File: src/rtl/cordic_rr_scheduler_pkg.sv
// Shared types and constants for the CORDIC round-robin scheduler.
package cordic_rr_scheduler_pkg;

    typedef enum logic [1:0] {
        IDLE  = 2'd0,
        ISSUE = 2'd1,
        BUSY  = 2'd2,
        RESP  = 2'd3
    } state_t;

    localparam int          CORDIC_ITERS = 32;
    localparam logic [31:0] Q_ONE        = 32'h4000_0000;
    localparam logic [31:0] Q_PI_4       = 32'h3243_F6A8;

    // Port position k steps after base, wrapping at n.
    function automatic int rr_pos(input int base, input int k, input int n);
        return (base + k) % n;
    endfunction

endpackage

File: src/rtl/cordic_rr_scheduler_if.sv
// Requester-side bus: per-port request/angle in, shared response out.
interface cordic_rr_scheduler_if #(
    parameter int N_REQ  = 4,
    parameter int DATA_W = 32
);
    logic [N_REQ-1:0]             req;
    logic [N_REQ-1:0][DATA_W-1:0] req_angle;
    logic [N_REQ-1:0]             resp_valid;
    logic [DATA_W-1:0]            resp_result;
    logic                         resp_err;

    modport master (output req, output req_angle,
                    input  resp_valid, input resp_result, input resp_err);
    modport slave  (input  req, input  req_angle,
                    output resp_valid, output resp_result, output resp_err);
endinterface

File: src/rtl/cordic_rr_scheduler_rr_arbiter.sv
// Combinational round-robin pick: first set request after last_grant.
module cordic_rr_scheduler_rr_arbiter
    import cordic_rr_scheduler_pkg::*;
#(
    parameter int N_REQ = 4,
    localparam int IDX_W = $clog2(N_REQ)
) (
    input  logic [N_REQ-1:0] req,
    input  logic [IDX_W-1:0] last_grant,
    output logic [N_REQ-1:0] grant_oh,
    output logic [IDX_W-1:0] grant_idx,
    output logic             any
);
    logic [IDX_W-1:0] pos;

    // Scan last_grant+1 .. last_grant+N_REQ; the first hit wins.
    always_comb begin
        any       = 1'b0;
        grant_idx = '0;
        grant_oh  = '0;
        pos       = '0;
        for (int k = 1; k <= N_REQ; k++) begin
            pos = IDX_W'(rr_pos(int'(last_grant), k, N_REQ));
            if (!any && req[pos]) begin
                any       = 1'b1;
                grant_idx = pos;
            end
        end
        if (any) grant_oh[grant_idx] = 1'b1;
    end

endmodule

File: src/rtl/cordic_rr_scheduler.sv
// Shares one iterative CORDIC cosine core among N_REQ requesters:
// round-robin grant, one-cycle start, watchdog on done, one-cycle response.
module cordic_rr_scheduler
    import cordic_rr_scheduler_pkg::*;
#(
    parameter int N_REQ   = 4,
    parameter int DATA_W  = 32,
    parameter int TIMEOUT = 40,
    localparam int IDX_W  = $clog2(N_REQ)
) (
    input  logic                  clk,
    input  logic                  reset_n,
    cordic_rr_scheduler_if.slave  bus,
    output logic                  busy,
    output logic [IDX_W-1:0]      grant_id,
    output logic                  core_clk_en,
    output logic                  core_reset,
    output logic                  core_start,
    output logic [DATA_W-1:0]     core_dataa,
    input  logic [DATA_W-1:0]     core_result,
    input  logic                  core_done
);
    localparam int WD_W = $clog2(TIMEOUT + 1);

    state_t            state, state_nx;
    logic [IDX_W-1:0]  last_grant;
    logic [WD_W-1:0]   wdog;
    logic [N_REQ-1:0]  arb_oh;
    logic [IDX_W-1:0]  arb_idx;
    logic              arb_any;
    logic [DATA_W-1:0] angle_sel;
    logic              wd_abort;

    assign core_clk_en = 1'b1;

    cordic_rr_scheduler_rr_arbiter #(.N_REQ(N_REQ)) u_arb (
        .req        (bus.req),
        .last_grant (last_grant),
        .grant_oh   (arb_oh),
        .grant_idx  (arb_idx),
        .any        (arb_any)
    );

    // Next state, watchdog abort and one-hot angle select.
    always_comb begin
        state_nx  = state;
        wd_abort  = (state == BUSY) && !core_done && (wdog == '0);
        angle_sel = '0;
        for (int i = 0; i < N_REQ; i++)
            if (arb_oh[i]) angle_sel = angle_sel | bus.req_angle[i];
        case (state)
            IDLE:    if (arb_any) state_nx = ISSUE;
            ISSUE:   state_nx = BUSY;
            BUSY:    if (core_done || wdog == '0) state_nx = RESP;
            RESP:    state_nx = IDLE;
            default: state_nx = IDLE;
        endcase
    end

    // State register.
    always_ff @(posedge clk or negedge reset_n)
        if (!reset_n) state <= IDLE;
        else          state <= state_nx;

    // Registered outputs, grant bookkeeping and watchdog; core_done outside BUSY is ignored.
    always_ff @(posedge clk or negedge reset_n) begin
        if (!reset_n) begin
            busy            <= 1'b0;
            core_start      <= 1'b0;
            core_reset      <= 1'b1;
            core_dataa      <= '0;
            grant_id        <= '0;
            last_grant      <= IDX_W'(N_REQ - 1);
            wdog            <= '0;
            bus.resp_valid  <= '0;
            bus.resp_result <= '0;
            bus.resp_err    <= 1'b0;
        end else begin
            busy           <= (state_nx != IDLE);
            core_start     <= (state == IDLE) && arb_any;
            core_reset     <= wd_abort;
            bus.resp_valid <= '0;
            if (state == IDLE && arb_any) begin
                grant_id   <= arb_idx;
                core_dataa <= angle_sel;
            end
            if (state == ISSUE)
                wdog <= WD_W'(TIMEOUT);
            else if (state == BUSY && wdog != '0)
                wdog <= wdog - 1'b1;
            if (state == BUSY && core_done) begin
                bus.resp_result          <= core_result;
                bus.resp_err             <= 1'b0;
                bus.resp_valid[grant_id] <= 1'b1;
            end else if (wd_abort) begin
                bus.resp_result          <= '0;
                bus.resp_err             <= 1'b1;
                bus.resp_valid[grant_id] <= 1'b1;
            end
            if (state == RESP) last_grant <= grant_id;
        end
    end

endmodule

File: src/flat_wrapper.sv
// flat-port wrapper written by rule: the top's interface ports become plain ports
module cordic_rr_scheduler_flat import cordic_rr_scheduler_pkg::*;
#(
    parameter int N_REQ   = 4,
    parameter int DATA_W  = 32,
    parameter int TIMEOUT = 40,
    localparam int IDX_W  = $clog2(N_REQ)
)
  (clk, reset_n, busy, grant_id, core_clk_en, core_reset, core_start, core_dataa, core_result, core_done, bus_req, bus_req_angle, bus_resp_valid, bus_resp_result, bus_resp_err);
  cordic_rr_scheduler_if #(.N_REQ(N_REQ), .DATA_W(DATA_W)) bus_i ();
  input  logic clk;
  input  logic reset_n;
  output logic busy;
  output logic [IDX_W-1:0] grant_id;
  output logic core_clk_en;
  output logic core_reset;
  output logic core_start;
  output logic [DATA_W-1:0] core_dataa;
  input  logic [DATA_W-1:0] core_result;
  input  logic core_done;
  input wire logic [$bits(bus_i.req)-1:0] bus_req;
  input wire logic [$bits(bus_i.req_angle)-1:0] bus_req_angle;
  output wire logic [$bits(bus_i.resp_valid)-1:0] bus_resp_valid;
  output wire logic [$bits(bus_i.resp_result)-1:0] bus_resp_result;
  output wire logic [$bits(bus_i.resp_err)-1:0] bus_resp_err;
  assign bus_i.req = bus_req;
  assign bus_i.req_angle = bus_req_angle;
  assign bus_resp_valid = bus_i.resp_valid;
  assign bus_resp_result = bus_i.resp_result;
  assign bus_resp_err = bus_i.resp_err;
  cordic_rr_scheduler #(.N_REQ(N_REQ), .DATA_W(DATA_W), .TIMEOUT(TIMEOUT)) u_core (.clk(clk), .reset_n(reset_n), .bus(bus_i), .busy(busy), .grant_id(grant_id), .core_clk_en(core_clk_en), .core_reset(core_reset), .core_start(core_start), .core_dataa(core_dataa), .core_result(core_result), .core_done(core_done));
endmodule
File: config.mk
export PLATFORM = asap7
export DESIGN_NAME = cordic_rr_scheduler_flat
export DESIGN_NICKNAME = d
export VERILOG_FILES = /design/src/rtl/cordic_rr_scheduler_pkg.sv /design/src/rtl/cordic_rr_scheduler_if.sv /design/src/rtl/cordic_rr_scheduler_rr_arbiter.sv /design/src/rtl/cordic_rr_scheduler.sv /design/src/flat_wrapper.sv
export SDC_FILE = /design/constraint.sdc
export NUM_CORES = 1
export LEC_CHECK = 0
export BUFFER_PORTS_ARGS = -buffer_cell BUFx2_ASAP7_75t_R
export CAP_MARGIN = 20
export CORE_ASPECT_RATIO = 1.75
export CORE_MARGIN = 2
export CORE_UTILIZATION = 46
export CORNER = WC
export DETAILED_ROUTE_END_ITERATION = 16
export HOLD_SLACK_MARGIN = 10.0
export PLACE_DENSITY_LB_ADDON = 0.2
export SYNTH_ARGS = -nofsm -noshare
export SYNTH_HDL_FRONTEND = slang
export SYNTH_HIERARCHICAL = 1
export SYNTH_MINIMUM_KEEP_SIZE = 0
export SYNTH_SLANG_ARGS = --single-unit
File: constraint.sdc
# times in ps, capacitances in fF
create_clock -name clk -period 390 [get_ports clk]
set_input_delay 19.5 -clock clk [delete_from_list [all_inputs] [get_ports clk]]
set_output_delay 19.5 -clock clk [all_outputs]
set_load 1 [all_outputs]
File: asap7_excerpts/config.mk
# Excerpt of asap7/config.mk
# A value set with ?= is a default, which the design's own settings replace.
export DONT_USE_CELLS          = *x1p*_ASAP7* *xp*_ASAP7*
export DONT_USE_CELLS          += SDF* ICG*
export IO_PLACER_H             ?= M4
export IO_PLACER_V             ?= M5
export MIN_ROUTING_LAYER       ?= M2
export MIN_CLK_ROUTING_LAYER   ?= M4
export MAX_ROUTING_LAYER       ?= M7
File: asap7_excerpts/tech.lef
# Excerpt of asap7/lef/asap7_tech_1x_201209.lef
LAYER M1
  TYPE ROUTING ;
  DIRECTION VERTICAL ;
  PITCH 0.036 ;
  WIDTH 0.018 ;
END M1
LAYER M2
  TYPE ROUTING ;
  DIRECTION HORIZONTAL ;
  WIDTH 0.018 ;
  PITCH 0.045 0.036 ;
END M2
LAYER M3
  TYPE ROUTING ;
  DIRECTION VERTICAL ;
  PITCH 0.036 ;
  WIDTH 0.018 ;
END M3
LAYER M4
  TYPE ROUTING ;
  DIRECTION HORIZONTAL ;
  PITCH 0.048 ;
  WIDTH 0.024 ;
END M4
LAYER M5
  TYPE ROUTING ;
  DIRECTION VERTICAL ;
  PITCH 0.048 ;
  WIDTH 0.024 ;
END M5
LAYER M6
  TYPE ROUTING ;
  DIRECTION HORIZONTAL ;
  PITCH 0.064 ;
  WIDTH 0.032 ;
END M6
LAYER M7
  TYPE ROUTING ;
  DIRECTION VERTICAL ;
  PITCH 0.064 ;
  WIDTH 0.032 ;
  TYPE ROUTING ;
  DIRECTION VERTICAL ;
END M7
# Excerpt of asap7/lef/asap7sc7p5t_28_R_1x_220121a.lef
SITE asap7sc7p5t
  CLASS CORE ;
  SIZE 0.054 BY 0.270 ;
END asap7sc7p5t
File: asap7_excerpts/setRC.tcl
# Excerpt of asap7/setRC.tcl
# kohm/um and fF/um, for estimates until the routed wires are extracted.
set_layer_rc -layer M2 -resistance 4.62311E-02 -capacitance 1.84542E-01
set_layer_rc -layer M3 -resistance 3.63251E-02 -capacitance 1.53955E-01
set_layer_rc -layer M4 -resistance 2.03083E-02 -capacitance 1.89434E-01
set_layer_rc -layer M5 -resistance 1.93005E-02 -capacitance 1.71593E-01
set_layer_rc -layer M6 -resistance 1.18619E-02 -capacitance 1.76146E-01
set_layer_rc -layer M7 -resistance 1.25311E-02 -capacitance 1.47030E-01
set_wire_rc -signal -resistance 3.23151E-02 -capacitance 1.73323E-01
set_wire_rc -clock -resistance 5.13971E-02 -capacitance 1.44549E-01
File: asap7_excerpts/cells.lib
/* An excerpt, not the whole library; the values are those that the flow read. It holds, for a
   selection of cell families, the type with the most instances after synthesis (run 1). It also
   covers part of the worst setup path after synthesis (run 1). Some of that path's arcs have their
   delay table, in full. Units and nominal conditions, the same in each file, are given once.
   Everything else is left out. */
/* asap7/lib/NLDM/asap7sc7p5t_AO_RVT_SS_nldm_211120.lib.gz */
library (asap7sc7p5t_AO_RVT_SS_nldm_211120) {
  delay_model : table_lookup;
  capacitive_load_unit (1,ff);
  leakage_power_unit : "1pW";
  time_unit : "1ps";
  voltage_unit : "1V";
  nom_temperature : 100;
  nom_voltage : 0.63;
  operating_conditions (PVT_0P63V_100C) {
    process : 1;
    temperature : 100;
    voltage : 0.63;
  }
  cell (AO22x1_ASAP7_75t_R) {
    area : 0.13122;
    leakage_power () {
      value : 1510.12;
    }
    pin (Y) {
      direction : output;
      function : "(A1 * A2) + (B1 * B2)";
    }
    pin (A1) {
      direction : input;
      capacitance : 0.347415;
      rise_capacitance : 0.347415;
      fall_capacitance : 0.346017;
    }
    pin (A2) {
      direction : input;
      capacitance : 0.380679;
      rise_capacitance : 0.378304;
      fall_capacitance : 0.380679;
    }
    pin (B1) {
      direction : input;
      capacitance : 0.36981;
      rise_capacitance : 0.36981;
      fall_capacitance : 0.365026;
    }
    pin (B2) {
      direction : input;
      capacitance : 0.395381;
      rise_capacitance : 0.395381;
      fall_capacitance : 0.395198;
    }
  }
}
/* asap7/lib/NLDM/asap7sc7p5t_INVBUF_RVT_SS_nldm_220122.lib.gz */
library (asap7sc7p5t_INVBUF_RVT_SS_nldm_211120) {
  lu_table_template (delay_template_7x7_x1) {
    variable_1 : input_net_transition;
    variable_2 : total_output_net_capacitance;
  }
  cell (BUFx2_ASAP7_75t_R) {
    area : 0.0729;
    pin (Y) {
      direction : output;
      function : "A";
      timing () {
        related_pin : "A";
        timing_sense : positive_unate;
        timing_type : combinational;
        cell_rise (delay_template_7x7_x1) {
          index_1 ("5, 10, 20, 40, 80, 160, 320");
          index_2 ("1.44, 2.88, 5.76, 11.52, 23.04, 46.08, 92.16");
          values ( \
            "24.4071, 29.7048, 39.3654, 58.0474, 95.0163, 168.819, 316.285", \
            "26.3042, 31.6256, 41.1868, 59.9505, 96.839, 170.67, 318.201", \
            "29.897, 35.1704, 44.8399, 63.53, 100.531, 174.337, 321.807", \
            "36.702, 41.9959, 51.6744, 70.2806, 107.291, 181.112, 328.579", \
            "46.8935, 52.3365, 62.1418, 80.8792, 117.768, 191.583, 339.081", \
            "60.9308, 66.7068, 76.5867, 95.437, 132.318, 205.994, 353.48", \
            "79.8397, 86.3696, 96.8407, 115.442, 152.355, 226.391, 373.977" \
          );
        }
      }
    }
    pin (A) {
      direction : input;
      capacitance : 0.5065;
      rise_capacitance : 0.5065;
      fall_capacitance : 0.506375;
    }
  }
  cell (INVx1_ASAP7_75t_R) {
    area : 0.04374;
    leakage_power () {
      value : 707.158;
    }
    pin (Y) {
      direction : output;
      function : "!A";
      timing () {
        related_pin : "A";
        timing_sense : negative_unate;
        timing_type : combinational;
        cell_fall (delay_template_7x7_x1) {
          index_1 ("5, 10, 20, 40, 80, 160, 320");
          index_2 ("0.72, 1.44, 2.88, 5.76, 11.52, 23.04, 46.08");
          values ( \
            "8.10077, 11.6397, 18.61, 32.5206, 60.4052, 116.053, 227.272", \
            "10.0385, 13.475, 20.5114, 34.4091, 62.2385, 117.783, 229.035", \
            "13.3213, 17.2632, 24.2587, 38.2193, 66.037, 121.527, 232.688", \
            "17.9629, 23.5335, 31.9242, 45.8725, 73.6283, 129.002, 240.03", \
            "24.2246, 32.2549, 44.0278, 61.344, 89.3587, 144.255, 254.776", \
            "32.7812, 43.8698, 60.0924, 84.6722, 119.795, 176.055, 286.655", \
            "43.8774, 59.4999, 82.2933, 116.631, 166.354, 236.966, 349.355" \
          );
        }
      }
    }
    pin (A) {
      direction : input;
      capacitance : 0.578766;
      rise_capacitance : 0.578766;
      fall_capacitance : 0.578112;
    }
  }
}
/* asap7/lib/NLDM/asap7sc7p5t_OA_RVT_SS_nldm_211120.lib.gz */
library (asap7sc7p5t_OA_RVT_SS_nldm_211120) {
  cell (OA21x2_ASAP7_75t_R) {
    area : 0.10206;
    leakage_power () {
      value : 2495.68;
    }
    pin (Y) {
      direction : output;
      function : "(A1 * B) + (A2 * B)";
    }
    pin (A1) {
      direction : input;
      capacitance : 0.513005;
      rise_capacitance : 0.508331;
      fall_capacitance : 0.513005;
    }
    pin (A2) {
      direction : input;
      capacitance : 0.542924;
      rise_capacitance : 0.542924;
      fall_capacitance : 0.542145;
    }
    pin (B) {
      direction : input;
      capacitance : 0.531608;
      rise_capacitance : 0.531608;
      fall_capacitance : 0.525547;
    }
  }
}
/* asap7/lib/NLDM/asap7sc7p5t_SEQ_RVT_SS_nldm_220123.lib */
library (asap7sc7p5t_SEQ_RVT_SS_nldm_220123) {
  cell (DFFASRHQNx1_ASAP7_75t_R) {
    area : 0.37908;
    leakage_power () {
      value : 4004.39;
    }
    pin (QN) {
      direction : output;
      function : "IQN";
    }
    pin (CLK) {
      direction : input;
      capacitance : 0.433982;
      rise_capacitance : 0.433982;
      fall_capacitance : 0.433396;
    }
    pin (D) {
      direction : input;
      capacitance : 0.527811;
      rise_capacitance : 0.527811;
      fall_capacitance : 0.521693;
    }
    pin (RESETN) {
      direction : input;
      capacitance : 0.704025;
      rise_capacitance : 0.704025;
      fall_capacitance : 0.701066;
    }
    pin (SETN) {
      direction : input;
      capacitance : 1.02641;
      rise_capacitance : 1.02641;
      fall_capacitance : 1.0259;
    }
    ff (IQN,IQNN) {
      clear : "!SETN";
      clocked_on : "CLK";
      next_state : "!D";
      preset : "!RESETN";
    }
  }
}
/* asap7/lib/NLDM/asap7sc7p5t_SIMPLE_RVT_SS_nldm_211120.lib.gz */
library (asap7sc7p5t_SIMPLE_RVT_SS_nldm_211120) {
  lu_table_template (delay_template_7x7_x1) {
    variable_1 : input_net_transition;
    variable_2 : total_output_net_capacitance;
  }
  cell (AND2x2_ASAP7_75t_R) {
    area : 0.08748;
    pin (Y) {
      direction : output;
      function : "(A * B)";
      timing () {
        related_pin : "B";
        timing_sense : positive_unate;
        timing_type : combinational;
        cell_rise (delay_template_7x7_x1) {
          index_1 ("5, 10, 20, 40, 80, 160, 320");
          index_2 ("1.44, 2.88, 5.76, 11.52, 23.04, 46.08, 92.16");
          values ( \
            "27.9971, 33.6814, 43.6938, 62.556, 99.6417, 173.513, 321.044", \
            "29.6422, 35.3243, 45.3045, 64.2141, 101.282, 175.126, 322.664", \
            "32.8624, 38.5289, 48.544, 67.4141, 104.511, 178.392, 325.949", \
            "39.1545, 44.7979, 54.791, 73.6516, 110.788, 184.788, 332.309", \
            "48.3686, 54.1786, 64.3634, 83.3068, 120.4, 194.307, 341.884", \
            "61.0362, 67.081, 77.093, 96.362, 133.583, 207.427, 354.98", \
            "77.367, 84.0879, 94.6544, 113.627, 150.68, 225.064, 372.528" \
          );
        }
      }
    }
    pin (A) {
      direction : input;
      capacitance : 0.447496;
      rise_capacitance : 0.447496;
      fall_capacitance : 0.437154;
    }
    pin (B) {
      direction : input;
      capacitance : 0.490388;
      rise_capacitance : 0.489888;
      fall_capacitance : 0.490388;
    }
  }
  cell (OR3x1_ASAP7_75t_R) {
    area : 0.08748;
    leakage_power () {
      value : 1201.74;
    }
    pin (Y) {
      direction : output;
      function : "(A) + (B) + (C)";
    }
    pin (A) {
      direction : input;
      capacitance : 0.549179;
      rise_capacitance : 0.549179;
      fall_capacitance : 0.548439;
    }
    pin (B) {
      direction : input;
      capacitance : 0.510903;
      rise_capacitance : 0.504309;
      fall_capacitance : 0.510903;
    }
    pin (C) {
      direction : input;
      capacitance : 0.511424;
      rise_capacitance : 0.50249;
      fall_capacitance : 0.511424;
    }
  }
}
-- The excerpt's cells in the synthesized netlist (run 1)
- cells by type (cell ; count ; area (µm²)):
    INVx1 ; 85 ; 3.718
    DFFASRHQNx1 ; 84 ; 31.843
    OA21x2 ; 73 ; 7.450
    OR3x1 ; 69 ; 6.036
    AO22x1 ; 65 ; 8.529
    BUFx2 ; 42 ; 3.062
    AND2x2 ; 7 ; 0.612
    other types (27) ; 138 ; 17.350
    total ; 563 ; 78.601

-- Slew, load and delay along the worst setup path after synthesis (run 1)
Ideal clock, no wire load.
- path kind: register to register
- clock arrival at the launching flip-flop: 0.0 ps
- arcs (cell ; arc ; transitions ; input slew (ps) ; load (fF) ; arc delay (ps)):
    DFFASRHQNx1 ; CLK->QN ; rise->fall ; 0.0 ; 0.58 ; 76.7
    INVx1 ; A->Y ; fall->rise ; 33.1 ; 5.04 ; 48.1
    INVx1 ; A->Y ; rise->fall ; 76.6 ; 2.68 ; 41.4
    OA21x2 ; A1->Y ; fall->fall ; 44.4 ; 1.12 ; 44.3
    OAI22x1 ; A2->Y ; fall->rise ; 16.7 ; 0.49 ; 17.2
    AND2x2 ; B->Y ; rise->rise ; 36.3 ; 2.21 ; 41.0
    BUFx2 ; A->Y ; rise->rise ; 24.2 ; 3.47 ; 38.6
    AO22x1 ; A1->Y ; rise->rise ; 30.7 ; 0.50 ; 35.6
    OR3x1 ; B->Y ; rise->rise ; 17.2 ; 0.53 ; 22.9
    OA21x2 ; B->Y ; rise->rise ; 13.8 ; 0.53 ; 30.0
- arrival: 395.9 ps
- required time: 355.9 ps
- setup slack: -40.0 ps

==> metrics.cfg, run 1 <==
[run_status]
outcome = complete, but fails checks
violations = negative setup slack

[clock_tree]
cts-root-buf = BUFx4
cts_buffers = 9
h-tree-depth = 3
cts_num_sinks = 84
clockBufferDepth = 2
cts_tree = done
clkTransAtPathRegs_ps = 38
clk_latency_ps = 94

[die]
io-pin-count = 242
die_w_um = 13.9
initial_core_util_pct = 47.0
core_um2 = 167
die_y_um = 21.3
rows = 63
dieArea_um2 = 296

[cells_and_area]
antenna_cells = 0
layout_common_cells = BUFx2 (369), TIEHIx1 (85), DFFASRHQNx1 (84), INVx1 (81), OA21x2 (73)
drive_above_1_share_pct = 52.7
layout_commonest_cell = BUFx2
nNetsFinal = 1168
finish.utilization_pct = 68.4
seq_area_um2 = 31.8
multiInputGateArea_um2 = 38.2
areaGrowthSynthToFinish_pct = 45.4
nFillCells = 865

[sta]
period_share_pct = 106
tightest_slew_ps = 122
hold_viol_final = 0
timing_max_transition_violations_final = 0
fin_crit_ps = 412
grt_setup_unrepaired = yes
clock_skew_ps = 6.55
layout_setup_ws_ps = -22.0
setup_violations = 32
clock.fmax_ghz = 2.43
slew_headroom_pct = 61.9
holdWs_ps = 15.1

[setup_path]
cp.required_ps = 457
cp_slowest_stage_delay_ps = 98
arrival_ps = 479
crit_chain = INVx2 -> INVx2 -> BUFx2 -> AOI221x1 -> BUFx6f -> BUFx6f -> AO22x1 -> OR3x1 -> OA21x2
critPathTopFamily = buffers and inverters
critical_path.max_fanout = 8
worst-path-buf-inv = 5
cp_slowest_cell = DFFASRHQNx1
end_kind = register
startpoint_type = register
crit_type = register to register

[power]
ir_drop_mv = 5.74
power_density_nw_per_um2 = 11700
p_leak_nw = 1110

[logic_synthesis]
synth.avg_cell_area_um2 = 0.140
netlist_area_um2 = 78.6
post-synth-top-area-cell = DFFASRHQNx1
synth_seq_cells = 84
ys_warn_count = 34
syn_inst = 563
synth_top_cell_area_share_pct = 40.5
synth_seq_area_share_pct = 40.5
ys_types = 34
synth_area_leaders = DFFASRHQNx1 (41%), AO22x1 (11%), OA21x2 (9.5%)

[route]
ant_nets = 0
wl_per_cell_um = 2.26
drt-pass1-iter-count = 4
via_per_inst = 6.63
drt-initial-drc-count = 107
routed_wirelength_um = 2560
drc_errors = 0
via_count = 7503

[grt]
grt.total_usage_pct = 9.58
grt_pass1_vias = 6979
grt_pass1_wl_um = 3700
grt_start_max_net_pins = 48
grt-ovfl-total = 0

[hold_path]
hp-class = input port to register

[place]
dpl.hpwl_um = 1890
numPortBuffers = 240
globalplace.congestion = 0.574

[run]
maxCapViolCount = 0

==> state kept, by name, indices dropped and copies added (netlist names) <==
register and flops:
u_core/bus.resp_err 1, u_core/bus.resp_result 32, u_core/bus.resp_valid 4, u_core/busy 1, u_core/core_dataa 32, u_core/core_reset 1, u_core/core_start 1, u_core/grant_id 2
u_core/last_grant 2, u_core/state 2, u_core/wdog 6
==> report_power, final <==
part,internal (mW),switching (mW)
clock network,0.0510,0.0692
registers,0.346,0.0477
logic,0.431,0.395
==> worst register-to-register path, delay by kind of cell, from the launching register on <==
family                 cells  stage delay, ps
buffers and inverters      5             163
flip-flops                 1              98
AND/OR/NAND/NOR            1              27
AO/OA/AOI/OAI              3              98
==> cell families after synthesis <==
logic type	share of synthesized area [%]
xor+xnor	0.204
buf+inv	11.3
simple gates	16.1
flops	40.5
other cells	0.0556
compound gates	31.8
==> routing by layer <==
layer | GRT usage [%] | vias to the layer above | part of all wire [%] | routed length, um
M6 | 0 | 4 | 0.078 | 2
M5 | 3.92 | 4 | 5.4 | 139
M3 | 19.4 | 609 | 49 | 1260
M1 | - | 2809 | - | -
M7 | 0 | - | 0.039 | 1
M2 | 16.9 | 3945 | 29 | 739
M4 | 6.90 | 132 | 16 | 407
==> layout make-up <==
class,instances,area share [%]
Multi-Input combinational cell,333,33.4
Sequential cell,84,27.9
Timing Repair Buffer,399,27.3
Inverter,89,3.52
Tie cell,85,3.25
Tap cell,126,3.21
Clock buffer,11,1.11
Clock inverter,5,0.370
==> final timing paths <==
check                                            from                         end  slack, ps  depth (start not counted)
worst max-delay path             u_core/last_grant[1]       u_core/core_dataa[11]        -22                          9
worst min-delay path                        core_done  u_core/bus.resp_result[29]         15                          3
worst max register to register   u_core/last_grant[1]       u_core/core_dataa[11]        -22                          9
worst min register to register  u_core/core_dataa[10]       u_core/core_dataa[10]        105                          2
max in group asynchronous                     reset_n        u_core/last_grant[1]        277                          5
min in group asynchronous                     reset_n   u_core/bus.resp_result[2]         29                          5
==> Yosys cell counts <==
cell type / instances
NAND3x2: 1
INVx3: 1
NAND2x1: 6
AND5x1: 1
BUFx6f: 4
OR4x1: 1
BUFx5: 2
INVx1: 85
OAI22x1: 1
DFFASRHQNx1: 84
OR2x6: 1
OR3x1: 69
AOI221x1: 2
INVx2: 3
XOR2x2: 1
AO22x2: 1
AO21x2: 1
AO22x1: 65
AND4x1: 41
AO21x1: 12
BUFx3: 6
AO222x2: 1
NOR2x1: 6
OA21x2: 73
AOI21x1: 3
AO32x1: 1
BUFx2: 42
AOI211x1: 35
AND3x1: 1
TIEHIx1: 1
AO221x1: 2
OA211x2: 1
BUFx12f: 2
AND2x2: 7
==> stage by stage <==
| stage | std cells | power (mW) | TNS, ps | worst slack (ps) | area [um2] |
|---|---|---|---|---|---|
| floorplan | 647 | 0.986 | -86.5 | -2.89 | 82.4 |
| global placement | 997 | 1.17 | -399 | -14.2 | 103 |
| detailed placement | 997 | 1.18 | -734 | -28.0 | 103 |
| CTS | 1064 | 1.32 | -431 | -15.2 | 109 |
| global route | 1132 | 1.39 | -828 | -31.1 | 114 |
| finish | 1132 | 1.34 | -522 | -22.0 | 114 |
==> what timing repair did <==
action / CTS / global route
cloned: 3 / 2
endpoints found under the setup margin: 32 / 32
hold buffers: 47 / 65
hold endpoints to repair: 86 / 41
pin swaps: 16 / 6
setup buffers: 1 / 1
No activity file was read; power rests on OpenSTA's default activity.
==> run 2, diff against run 1 <==
--- a/config.mk
+++ b/config.mk
@@ -9,7 +9,7 @@
 export CAP_MARGIN = 20
 export CORE_ASPECT_RATIO = 1.75
 export CORE_MARGIN = 2
-export CORE_UTILIZATION = 46
+export CORE_UTILIZATION = 55
 export CORNER = WC
 export DETAILED_ROUTE_END_ITERATION = 16
 export HOLD_SLACK_MARGIN = 10.0
==> constraint.sdc (replaced) <==
# times in ps, capacitances in fF
create_clock -name clk -period 490 [get_ports clk]
set_input_delay 24.5 -clock clk [delete_from_list [all_inputs] [get_ports clk]]
set_output_delay 24.5 -clock clk [all_outputs]
set_load 1 [all_outputs]
==> run 2 against run 1 <==
Against the previous run: the flow now finishes without violations; cell area is 8.7% lower; combinational power fell by 28%; register-to-register slack better by 43 ps; count of clock-buffer cells in the layout stayed put; critical path type unchanged.
==> metrics.cfg, run 2 (same netlist as run 1, synthesis figures left out) <==
[setup_path]
startpoint_type = register
cp.depth = 8  ; -1
arrival_ps = 534  ; +54 ps
worst-path-buf-inv = 2  ; -3
critical_path.max_fanout = 32  ; +24
critPathTopFamily = compound AO/OA/AOI/OAI gates
crit_type = register to register
cp_slowest_cell = DFFASRHQNx1
end_kind = register
crit_chain = INVx1 -> INVx1 -> OA21x2 -> OAI22x1 -> AND2x2 -> AO22x1 -> OR3x1 -> OA21x2
cp.required_ps = 555  ; +98 ps
ff2ff_path_depth = 8  ; -1
cp_slowest_stage_delay_ps = 91  ; -7 ps

[route]
via_per_inst = 6.78  ; +2.2%
drt-initial-drc-count = 151  ; +41%
drt-pass1-iter-count = 4  ; unchanged
routed_wirelength_um = 2300  ; -10%
via_count = 6899  ; -8.1%
wl_per_cell_um = 2.26  ; about the same
ant_nets = 0  ; unchanged
drc_errors = 0  ; unchanged

[power]
combPwrFrac_pct = 59.1  ; -2.6 points
p_leak_nw = 931  ; -16%
power_frac_clock_pct = 9.2  ; +0.2 points
p_switching_mw = 0.390  ; -24%
ir_drop_mv = 3.36  ; -42%
power_density_nw_per_um2 = 9620  ; -18%
power_switching_share_pct = 38.8  ; +0.65 points
seq_power_share_pct = 31.6  ; +2.2 points
p_int_mw = 0.613  ; -26%

[cells_and_area]
layout_commonest_cell = BUFx2
layout_common_cells = BUFx2 (287), INVx1 (85), TIEHIx1 (85), DFFASRHQNx1 (84), OA21x2 (73)
areaGrowthSynthToFinish_pct = 32.7
nNetsFinal = 1066  ; -8.7%
nFillCells = 715  ; -17%
drive_above_1_share_pct = 44.7  ; -8.0 points
reg.largest.list = u_core/bus.resp_result: 32 flops, u_core/core_dataa: 32 flops, u_core/wdog: 6 flops
antenna_cells = 0  ; unchanged

[die]
io-pin-count = 242  ; unchanged
rows = 57  ; -9.5%
die_y_um = 19.8  ; -6.9%
die_w_um = 13.0  ; -6.1%
core_um2 = 138  ; -17%
initial_core_util_pct = 57.0  ; +10 points
dieArea_um2 = 258  ; -13%

[clock_tree]
clkTransAtPathRegs_ps = 42  ; +4 ps
clk_latency_ps = 96  ; about the same
cts_buffers = 9  ; unchanged
cts_tree = done
cts-root-buf = BUFx4
cts_num_sinks = 84  ; unchanged
post-cts-setup-buffers = 0  ; -1
clockBufferDepth = 2  ; unchanged
h-tree-depth = 3  ; unchanged

[place]
globalplace.congestion = 0.599  ; +4.3%
dpl.hpwl_um = 1810  ; -3.8%
numPortBuffers = 240  ; unchanged
pre_cts_slack_ps = 27.0  ; +55.0 ps

[sta]
setup_violations = 0  ; -100%
tns_ps = 0  ; +522 ps
fin_crit_ps = 469  ; +56.6 ps
slew_headroom_pct = 38.2  ; -24 points
clock.fmax_ghz = 2.13  ; -12%
clock_skew_ps = 8.01  ; +1.46 ps
hold_viol_final = 0  ; unchanged
grt_setup_unrepaired = no
layout_setup_ws_ps = 21.3  ; +43.4 ps
tightest_slew_ps = 198  ; +75.8 ps
timing_max_transition_violations_final = 0  ; unchanged
period_share_pct = 95.6  ; -10 points

[run]
maxCapViolCount = 0  ; unchanged

[grt]
grt.total_usage_pct = 10.5  ; +0.96 points
grt_pass1_wl_um = 3500  ; -5.3%
grt_start_max_net_pins = 47  ; -2.1%
grt_pass1_vias = 6737  ; -3.5%
grt-ovfl-total = 0  ; unchanged

[hold_path]
hp-class = input port to register
min_path_cells = 4  ; +1

[run_status]
outcome = complete, no violations

run 2: cell types whose count changed in the layout (fill, tap and decap cells not counted), sizes merged:
| cell | previous run | this run |
|---|---|---|
| BUF | 410 | 308 |
run 2: layer usage:
| layer | part of all wire (%) | global-route usage (%) | vias to the layer above | wire, um |
|---|---|---|---|---|
| M7 | 0 | 0 | - | 0 |
| M6 | 0 | 0 | 4 | 0 |
| M5 | 7.3 | 4.29 | 4 | 167 |
| M4 | 18 | 8.33 | 122 | 425 |
| M3 | 46 | 20.7 | 612 | 1060 |
| M2 | 28 | 18.9 | 3553 | 645 |
| M1 | - | - | 2604 | - |
run 2: per-stage QoR:
step                hold WS [ps]  power, mW  cells  instance area, um2  util [%]
finish                      14.4       1.00   1018                 104      75.6
global route                11.3       1.04   1018                 104      75.6
CTS                         13.4       1.01   1017                 104      75.6
detailed placement          68.9      0.911    966                 100      72.5
global placement            68.1      0.898    966                 100      72.5
floorplan                  -18.3      0.782    647                82.3         -
run 2: timing repair:
item                                    4_1_cts  5_1_grt
hold endpoints to repair                     78        1
endpoints found under the setup margin        0        0
hold buffers                                 35        1
run 2: final cells by class:
type	instances	area, um2	area share, %
tie cells	85	3.72	3.56
well taps	114	3.32	3.19
clock inverters	5	0.437	0.419
repair buffers	297	22.1	21.1
multi-input cells	333	37.8	36.2
flip-flops and latches	84	31.8	30.5
clock buffers	11	1.17	1.12
inverters	89	3.97	3.80
run 2: power by group through the flow:
stage          clock network [mW]  logic [mW]  registers [mW]
3_3_place_gp                    0       0.577           0.321
6_report                   0.0927       0.593           0.318
2_1_floorplan                   0       0.469           0.313
4_1_cts                    0.0930       0.594           0.318
3_5_place_dp                    0       0.588           0.323
5_1_grt                    0.0982       0.624           0.322
run 2: path summary, 6_finish.rpt:
path	slack (ps)	startpoint	to
max	21	u_core/last_grant[1]	u_core/core_dataa[28]
min	14	core_result[9]	u_core/bus.resp_result[9]
max reg2reg	21	u_core/last_grant[1]	u_core/core_dataa[28]
min reg2reg	105	u_core/core_dataa[9]	u_core/core_dataa[9]
max in group asynchronous	377	reset_n	u_core/core_reset
min in group asynchronous	35	reset_n	u_core/bus.resp_result[28]
run 2: worst min-delay path, stage by stage:
cell and delay, ps:
BUFx2 23, BUFx2 26, AND4x1 23, OR3x1 42
